<file path="config.mk">
export PLATFORM = asap7
export DESIGN_NAME = rd_cmd_arbiter
export DESIGN_NICKNAME = d
export VERILOG_FILES = /design/src/rtl/rd_cmd_arbiter.sv
export SDC_FILE = /design/constraint.sdc
export NUM_CORES = 1
export LEC_CHECK = 0
export BUFFER_PORTS_ARGS = -buffer_cell BUFx4_ASAP7_75t_R
export CELL_PAD_IN_SITES_DETAIL_PLACEMENT = 2
export CELL_PAD_IN_SITES_GLOBAL_PLACEMENT = 2
export CORE_MARGIN = 2
export CORE_UTILIZATION = 39
export CORNER = BC
export DETAILED_ROUTE_END_ITERATION = 8
export MAX_ROUTING_LAYER = M5
export PLACE_DENSITY = 0.83
export SLEW_MARGIN = 10
export SYNTH_ARGS = -nofsm -noshare
export SYNTH_HDL_FRONTEND = slang
export SYNTH_SLANG_ARGS = --single-unit
</file>
<file path="constraint.sdc">
# times in ps, capacitances in fF
create_clock -name iClk -period 390 [get_ports iClk]
set_input_delay 39 -clock iClk [delete_from_list [all_inputs] [get_ports iClk]]
set_output_delay 39 -clock iClk [all_outputs]
set_load 1 [all_outputs]
</file>
<file path="src/rtl/rd_cmd_arbiter.sv">
// Round-robin arbiter sharing one packet-buffer read port among NPORT read
// channels: credit-limited word reads, return FIFO, per-packet last marker.
module rd_cmd_arbiter #(
  parameter int unsigned NPORT      = 4,
  parameter int unsigned ADDR_W     = 12,
  parameter int unsigned DATA_W     = 32,
  parameter int unsigned FIFO_DEPTH = 8
) (
  input  logic                      iClk,
  input  logic                      iRst,
  input  logic [NPORT-1:0]          iCmdVld,
  output logic [NPORT-1:0]          oCmdRdy,
  input  logic [NPORT*(ADDR_W+5)-1:0] iCmdPld,
  output logic                      oMemRdVld,
  output logic [ADDR_W-1:0]         oMemRdAddr,
  input  logic                      iMemRdRdy,
  input  logic                      iMemRdDataVld,
  input  logic [DATA_W-1:0]         iMemRdData,
  output logic [NPORT-1:0]          oRdDataVld,
  output logic [DATA_W-1:0]         oRdData,
  output logic                      oRdLast,
  input  logic [NPORT-1:0]          iRdDataRdy,
  output logic                      oBusy,
  output logic                      oErr
);
  localparam int unsigned CMD_W = ADDR_W + 5;
  localparam int unsigned PTR_W = $clog2(NPORT);
  localparam int unsigned FA_W  = $clog2(FIFO_DEPTH);
  localparam int unsigned CNT_W = FA_W + 1;
  localparam int unsigned SUM_W = CNT_W + 1;

  typedef enum logic [1:0] {S_IDLE, S_ISSUE, S_DRAIN} state_e;

  state_e              state_q, state_d;
  logic [PTR_W-1:0]    rr_ptr_q, rr_ptr_d;
  logic [PTR_W-1:0]    gnt_q, gnt_d;
  logic [ADDR_W-1:0]   addr_q, addr_d;
  logic [3:0]          len_q, len_d;
  logic [3:0]          issue_cnt_q, issue_cnt_d;
  logic [3:0]          pop_cnt_q, pop_cnt_d;
  logic [CNT_W-1:0]    outst_q, outst_d;
  logic [CNT_W-1:0]    fifo_cnt_q, fifo_cnt_d;
  logic [FA_W-1:0]     wr_ptr_q, wr_ptr_d;
  logic [FA_W-1:0]     rd_ptr_q, rd_ptr_d;
  logic                err_q, err_d;
  logic [DATA_W-1:0]   fifo_mem_q [FIFO_DEPTH];

  logic                gnt_found;
  logic [PTR_W-1:0]    gnt_idx;
  int unsigned         cand;
  logic [CMD_W-1:0]    gnt_pld;
  logic                gnt_drop;
  logic [3:0]          gnt_len;
  logic [ADDR_W-1:0]   gnt_addr;
  logic                cmd_hs, credit_ok, mem_hs, resp_ok, rd_vld, pop, last, pkt_end;

  function automatic logic [PTR_W-1:0] ptr_inc(input logic [PTR_W-1:0] p);
    if (32'(p) == NPORT - 1) ptr_inc = '0;
    else                     ptr_inc = p + PTR_W'(1);
  endfunction

  // Round-robin search: first valid channel at or after rr_ptr_q, wrapping.
  always_comb begin
    gnt_found = 1'b0;
    gnt_idx   = '0;
    cand      = 0;
    for (int unsigned i = 0; i < NPORT; i++) begin
      cand = 32'(rr_ptr_q) + i;
      if (cand >= NPORT) cand = cand - NPORT;
      if (!gnt_found && iCmdVld[PTR_W'(cand)]) begin
        gnt_found = 1'b1;
        gnt_idx   = PTR_W'(cand);
      end
    end
  end

  assign gnt_pld  = iCmdPld[32'(gnt_idx)*CMD_W +: CMD_W];
  assign gnt_drop = gnt_pld[0];
  assign gnt_len  = gnt_pld[4:1];
  assign gnt_addr = gnt_pld[CMD_W-1:5];

  assign cmd_hs    = (state_q == S_IDLE) && gnt_found;
  assign credit_ok = (SUM_W'(outst_q) + SUM_W'(fifo_cnt_q)) < SUM_W'(FIFO_DEPTH);
  assign mem_hs    = oMemRdVld && iMemRdRdy;
  assign resp_ok   = iMemRdDataVld && (outst_q != '0);
  assign rd_vld    = (fifo_cnt_q != '0) && (state_q != S_IDLE);
  assign pop       = rd_vld && iRdDataRdy[gnt_q];
  assign last      = (pop_cnt_q == len_q);
  assign pkt_end   = pop && last;

  always_ff @(posedge iClk) begin
    if (iRst) state_q <= S_IDLE;
    else      state_q <= state_d;
  end

  always_comb begin
    state_d = state_q;
    unique case (state_q)
      S_IDLE:  if (cmd_hs && !gnt_drop)                  state_d = S_ISSUE;
      S_ISSUE: if (mem_hs && (issue_cnt_q == len_q))     state_d = S_DRAIN;
      S_DRAIN: if (pkt_end)                              state_d = S_IDLE;
      default:                                           state_d = S_IDLE;
    endcase
  end

  always_comb begin
    oCmdRdy    = '0;
    oMemRdVld  = 1'b0;
    oRdDataVld = '0;
    oRdLast    = 1'b0;
    oBusy      = (state_q != S_IDLE);
    if (cmd_hs) oCmdRdy[gnt_idx] = 1'b1;
    if ((state_q == S_ISSUE) && credit_ok) oMemRdVld = 1'b1;
    if (rd_vld) begin
      oRdDataVld[gnt_q] = 1'b1;
      oRdLast           = last;
    end
  end

  assign oMemRdAddr = addr_q + ADDR_W'(issue_cnt_q);
  assign oRdData    = fifo_mem_q[rd_ptr_q];
  assign oErr       = err_q;

  // Datapath next-state; the credit rule keeps outstanding+fifo within depth.
  always_comb begin
    rr_ptr_d    = rr_ptr_q;
    gnt_d       = gnt_q;
    addr_d      = addr_q;
    len_d       = len_q;
    issue_cnt_d = issue_cnt_q;
    pop_cnt_d   = pop_cnt_q;
    wr_ptr_d    = wr_ptr_q;
    rd_ptr_d    = rd_ptr_q;
    err_d       = err_q;
    if (cmd_hs) begin
      addr_d      = gnt_addr;
      len_d       = gnt_len;
      gnt_d       = gnt_idx;
      issue_cnt_d = '0;
      pop_cnt_d   = '0;
      if (gnt_drop) rr_ptr_d = ptr_inc(gnt_idx);
    end
    if (mem_hs) issue_cnt_d = issue_cnt_q + 4'd1;
    if (pop) begin
      pop_cnt_d = pop_cnt_q + 4'd1;
      rd_ptr_d  = rd_ptr_q + FA_W'(1);
    end
    if (pkt_end) rr_ptr_d = ptr_inc(gnt_q);
    if (resp_ok) wr_ptr_d = wr_ptr_q + FA_W'(1);
    if (iMemRdDataVld && (outst_q == '0)) err_d = 1'b1;
    outst_d    = outst_q + CNT_W'(mem_hs) - CNT_W'(resp_ok);
    fifo_cnt_d = fifo_cnt_q + CNT_W'(resp_ok) - CNT_W'(pop);
  end

  always_ff @(posedge iClk) begin
    if (iRst) begin
      rr_ptr_q    <= '0;
      gnt_q       <= '0;
      addr_q      <= '0;
      len_q       <= '0;
      issue_cnt_q <= '0;
      pop_cnt_q   <= '0;
      outst_q     <= '0;
      fifo_cnt_q  <= '0;
      wr_ptr_q    <= '0;
      rd_ptr_q    <= '0;
      err_q       <= 1'b0;
    end else begin
      rr_ptr_q    <= rr_ptr_d;
      gnt_q       <= gnt_d;
      addr_q      <= addr_d;
      len_q       <= len_d;
      issue_cnt_q <= issue_cnt_d;
      pop_cnt_q   <= pop_cnt_d;
      outst_q     <= outst_d;
      fifo_cnt_q  <= fifo_cnt_d;
      wr_ptr_q    <= wr_ptr_d;
      rd_ptr_q    <= rd_ptr_d;
      err_q       <= err_d;
    end
  end

  // Return-data storage needs no reset; occupancy is tracked by the counters.
  always_ff @(posedge iClk) begin
    if (resp_ok) fifo_mem_q[wr_ptr_q] <= iMemRdData;
  end

endmodule

</file>
### Word-level counts from Yosys, hierarchy flattened

Memories as Yosys holds them, arrays and structs flattened. A register that Yosys moved wholly into a read port is not among the register bits.
Cells that the tools add are included.
W data, S select, Z words.

| cells by class | value |
|---|---|
| add/sub/neg operators | 19 |
| multiply operators | 1 |
| $lt $le $gt $ge | 13 |
| eq/ne operators | 9 |
| shift operators | 1 |
| multiplexer cells | 46 |
| reduce and logical (&&, ||, !) cells | 30 |

Operators by type and width:

| cell | number |
|---|---|
| $shiftx A68 B8 Y17 | 1 |
| $mux W2 | 16 |
| $mux W4 | 5 |
| $lt A2 B3 Y1 const B | 6 |
| $logic_and A1 B1 Y1 | 15 |
| $mux W1 | 15 |
| $add A12 B4 Y12 | 1 |
| $bmux W1 S2 | 5 |
| $reduce_bool A2 Y1 | 5 |
| $ge A3 B3 Y1 const B | 3 |
| $add A4 B1 Y4 | 2 |
| $add A4 B1 Y4 const B | 2 |
| $eq A4 B4 Y1 | 2 |
| $reduce_bool A4 Y1 | 2 |
| $sub A2 B1 Y2 const B | 4 |
| $sub A4 B1 Y4 | 2 |
| $mul A2 B5 Y7 const B | 1 |
| $add A2 B2 Y3 const B | 2 |
| $add A3 B1 Y3 const B | 2 |
| $eq A2 B2 Y1 const B | 3 |
| $mux W3 | 2 |
| $pmux W2 S3 | 1 |
| $add A4 B4 Y5 | 1 |
| $lt A5 B4 Y1 const B | 1 |
| 13 further kinds | 20 |

| word-level totals | value |
|---|---|
| flip-flop bits (word level) | 45 |
| memory bits (writable) | 256 |
| input bits | 112 |
| output and inout port bits | 56 |
| word-level logic and storage cells | 132 |
| memories kept | 1 |

Memories:

| name | depth | bits a word | rd ports | clocked after memory_dff | write ports | line | RTL |
|---|---|---|---|---|---|---|---|
| fifo_mem_q | 8 | 32 | 1 | 1 | 1 | 46 | `logic [DATA_W-1:0] fifo_mem_q [FIFO_DEPTH];` |

### Longest topological paths before layout

| logic depth | value |
|---|---|
| depth after elaboration | 20 |
| depth in mapped cells | 11 |

### Worst setup path before layout

No wires, ideal clock.

| path | value |
|---|---|
| kind | reg2out |
| start | reg issue_cnt_q[0] |
| end | out oMemRdAddr[11] |
| arrival time | 268.4 ps |
| data required time | 351.0 ps |
| slack | 82.6 ps |
| stages on the path, launching flop included | 12 |
| buffers on the path | 1 |
| path through | DFFHQNx1 BUFx2 OR2x2 MAJx2 MAJx2 INVx1 FAx1 OR3x1 OR3x1 OR3x1 NOR2x1 XNOR2x2 |

| on the way | value |
|---|---|
| longest elaborated chain between the ends | 1 |

Ends and longest elaborated chain:

| element | line | RTL |
|---|---|---|
| start, declared | 39 | `logic [3:0] issue_cnt_q, issue_cnt_d;` |
| start signal, assigned | 173 | `issue_cnt_q <= issue_cnt_d;` |
| $add A12 B4 Y12 | 120 | `assign oMemRdAddr = addr_q + ADDR_W'(issue_cnt_q);` |
| end, declared | 15 | `output logic [ADDR_W-1:0] oMemRdAddr,` |

No other way between the ends.

==> impl_metrics.toml <==
[status]
status = "complete, no violations"

[logic_synthesis]
ff_latch_count_synth = 304
syn-num-nets = 1870
synthesis.area_per_instance_um2 = 0.126
synth_simple_gate_area_frac = 0.214
ys_seq_area_frac = 0.402
yosys.area_share.xor_xnor = 0.0226
synth.area.top_cells = "DFFHQNx1_ASAP7_75t_R, AO21x1_ASAP7_75t_R, NOR2x1_ASAP7_75t_R"
synth_compound_area_frac = 0.279
synth_most_common_cell = "DFFHQNx1_ASAP7_75t_R"
asyncSetResetFlopFracSynth = 0
dominantRegCellSynth = "DFFHQNx1_ASAP7_75t_R"
post_synth_num_cell_types = 36
synth_top_area_cell = "DFFHQNx1_ASAP7_75t_R"
netlist_area_before_placement_um2 = 220
netlist_instances = 1754
synth_adder_area_share = 0.00549
synth_top_area_share = 0.402
synth_top_cells_by_count = "DFFHQNx1_ASAP7_75t_R, AO21x1_ASAP7_75t_R, NOR2x1_ASAP7_75t_R, OA211x2_ASAP7_75t_R, INVx1_ASAP7_75t_R"
combinational_family_with_the_most_area_after_synthesis = "compound AO/OA/AOI/OAI gates"
synth-warning-count = 1

[clock_network]
cts_tree = "done"
worst_setup_hold_path_clk_slew_ps = 16
tritoncts.num_buffers = 17
cts_root_cell = "BUFx8_ASAP7_75t_R"
cts.sinks = 304
cts-htree-levels = 1
clock_latency_ps = 68
cts-root-to-sink-buffers = 3

[critical_path]
startpoint_type = "flip-flop"
timing.rr.end = "fifo_mem_q[6][13]"
timing_worst_setup_path_type = "reg2out"
critical_path_arrival_ps = 346
crit_end = "oRdData[22]"
reg2reg_from = "outst_q[2]"
r2r_setup_slack_ps = 110
timing.critical_path.fanout_max = 59
crit_required_ps = 351
rr_worst_depth = 6
critical_path.max_stage_delay_ps = 66
setup_crit_end_kind = "output pin"
crit_path_top_delay_cell = "DFFHQNx3_ASAP7_75t_R"
worstPathCellList = "BUFx3 -> OA211x2 -> OR3x1 -> OA21x2 -> BUFx4"

[power]
power_per_cell_area_nw_per_um2 = 22100
total_leakage_power_nw = 159
ir_drop_mv = 5.23
totalPowerFinal_mw = 5.43

[die]
design.portCount = 168
die_y_um = 27.8
effective_utilization_at_floorplan = 0.396
std_cell_rows = 87
placeableCoreArea_um2 = 557
dieArea_um2 = 771
chipWidth_um = 27.8

[placement]
place_hpwl_um = 3490
gp_routability_congestion = 0.610
port_buffers = 167
place_area_um2 = 235
dpl_worst_slack_ps = 49.9

[flow_run]
maxCapViolations = 0

[layout]
fin_util = 0.441
multi_input_logic_area_um2 = 115
area_delta_synth_final_pct = 11.6
final_design_area_no_fill_um2 = 246
drive_gt1_frac = 0.320
seq_area_um2 = 88.7
fillerInstances = 3404
number_of_diodes_added_for_antenna_fixing = 0
number_of_nets_in_the_layout = 1991

[sta]
finalHoldWorstSlack_ps = 4.90
min_period_over_period = 0.988
worst-slew-pin-transition_ps = 228
setup-violations-final = 0
hold_violations = 0
final_critical_path_setup_slack_ps = 4.78
maxClockFrequency_ghz = 2.60
max_slew_margin = 0.288
final-max-slew-violation-count = 0
finalWorstPathRequiredPeriod_ps = 385
worst_clock_skew_ps = 6.67

[drt]
drt_iter0_markers = 307
drtAntennaViolNets = 0
routed_wirelength_um = 5280
via_per_inst = 7.50
routedWlPerCell_um = 2.56
drc = 0
routed-via-count = 15453
drtPass1Iterations = 4

[global_route]
grt_remaining_overflow = 0
first_global_vias = 15584
gr-usage-all-layers = 0.105
grt_pass1_wl_um = 8220
grt_start_max_net_pins = 68

[worst_hold_path]
worst_hold_path_type = "in2reg"
[cell type report]
type | instances | share of cell area
inverter | 145 | 0.0259
clock inverter | 2 | 0.000890
multi-input combinational | 1172 | 0.467
tap | 174 | 0.0206
timing repair buffer | 235 | 0.0936
clock buffer | 28 | 0.0309
sequential | 304 | 0.361
[routing by layer]
metal,wire [µm],part of all wire,global-route usage,up-vias
M2,2130,0.40,0.177,8689
M4,398,0.075,0.0273,116
M7,0,0,-,-
M3,2590,0.49,0.170,520
M1,-,-,-,6128
M6,0,0,-,0
M5,164,0.031,0.0165,0
[where the power goes]
part / total [mW] / switching, mW / internal, mW
Clock: 0.981 / 0.427 / 0.554
Sequential: 2.15 / 0.315 / 1.83
Combinational: 2.30 / 0.945 / 1.36
Total: 5.43 / 1.69 / 3.75
[logic make-up after synthesis]
logic type,after synthesis
compound gates,602
simple gates,532
fa+ha+maj,7
xor+xnor,31
flops,304
buf+inv,278
[worst max-delay path, delay by kind of cell (launching register included)]
kind / cells / cell delay, ps
buffers and inverters: 2 / 52
AOI/OAI and AO/OA: 2 / 72
and+or+nand+nor: 1 / 21
DFF: 1 / 66
[flip-flops by register name, indices dropped and copies added (netlist names), named ones only]
register / count
rd_ptr_q: 3
outst_q: 4
state_q: 2
rr_ptr_q: 2
pop_cnt_q: 4
fifo_mem_q: 256
fifo_cnt_q: 4
issue_cnt_q: 4
gnt_q: 2
wr_ptr_q: 3
oErr: 1
len_q: 4
addr_q: 12
[worst min path at each step]
stage / start / end / slack [ps] / cells past startpoint
after global routing: iMemRdData[23] / fifo_mem_q[0][23] / 0.9 / 3
after floorplan: iMemRdData[23] / fifo_mem_q[7][23] / 43 / 1
after detailed placement: fifo_mem_q[2][18] / fifo_mem_q[2][18] / 47 / 2
final: iMemRdData[27] / fifo_mem_q[0][27] / 5 / 3
after global placement: fifo_mem_q[2][18] / fifo_mem_q[2][18] / 46 / 2
after CTS: iMemRdData[19] / fifo_mem_q[3][19] / 2 / 3
[metrics by stage]
| step | std cells | setup TNS, ps |
|---|---|---|
| 4_1_cts | 2054 | 0 |
| 3_5_place_dp | 1987 | 0 |
| 5_1_grt | 2060 | -4.08 |
| 3_3_place_gp | 1987 | 0 |
| 6_report | 2060 | 0 |
| 2_1_floorplan | 1754 | 0 |
[cell usage in the layout, fill, tap and decap left out, types with 7 or more instances in the layout]
cell type	count
DFFHQNx1_ASAP7_75t_R	300
AO21x1_ASAP7_75t_R	296
NOR2x1_ASAP7_75t_R	263
BUFx4_ASAP7_75t_R	167
OA211x2_ASAP7_75t_R	147
INVx1_ASAP7_75t_R	143
NAND2x1_ASAP7_75t_R	113
OA21x2_ASAP7_75t_R	70
OR3x1_ASAP7_75t_R	42
OAI21x1_ASAP7_75t_R	41
OR2x2_ASAP7_75t_R	39
BUFx2_ASAP7_75t_R	38
AND2x2_ASAP7_75t_R	27
AND3x1_ASAP7_75t_R	26
BUFx3_ASAP7_75t_R	24
XNOR2x2_ASAP7_75t_R	22
AOI21x1_ASAP7_75t_R	19
BUFx16f_ASAP7_75t_R	14
AOI211x1_ASAP7_75t_R	11
XOR2x2_ASAP7_75t_R	9
BUFx6f_ASAP7_75t_R	9
AO32x1_ASAP7_75t_R	8
AND4x2_ASAP7_75t_R	7
[repair_timing]
| action | CTS | global route |
|---|---|---|
| gates cloned | 0 | 0 |
| setup buffers | 3 | 5 |
| resized for setup | 3 | 1 |
| hold endpoints to repair | 260 | 1 |
| endpoints found under the setup margin | 3 | 1 |
| pin swaps | 1 | 5 |
| hold buffers | 34 | 1 |
No activity file was read; power rests on OpenSTA's default activity.
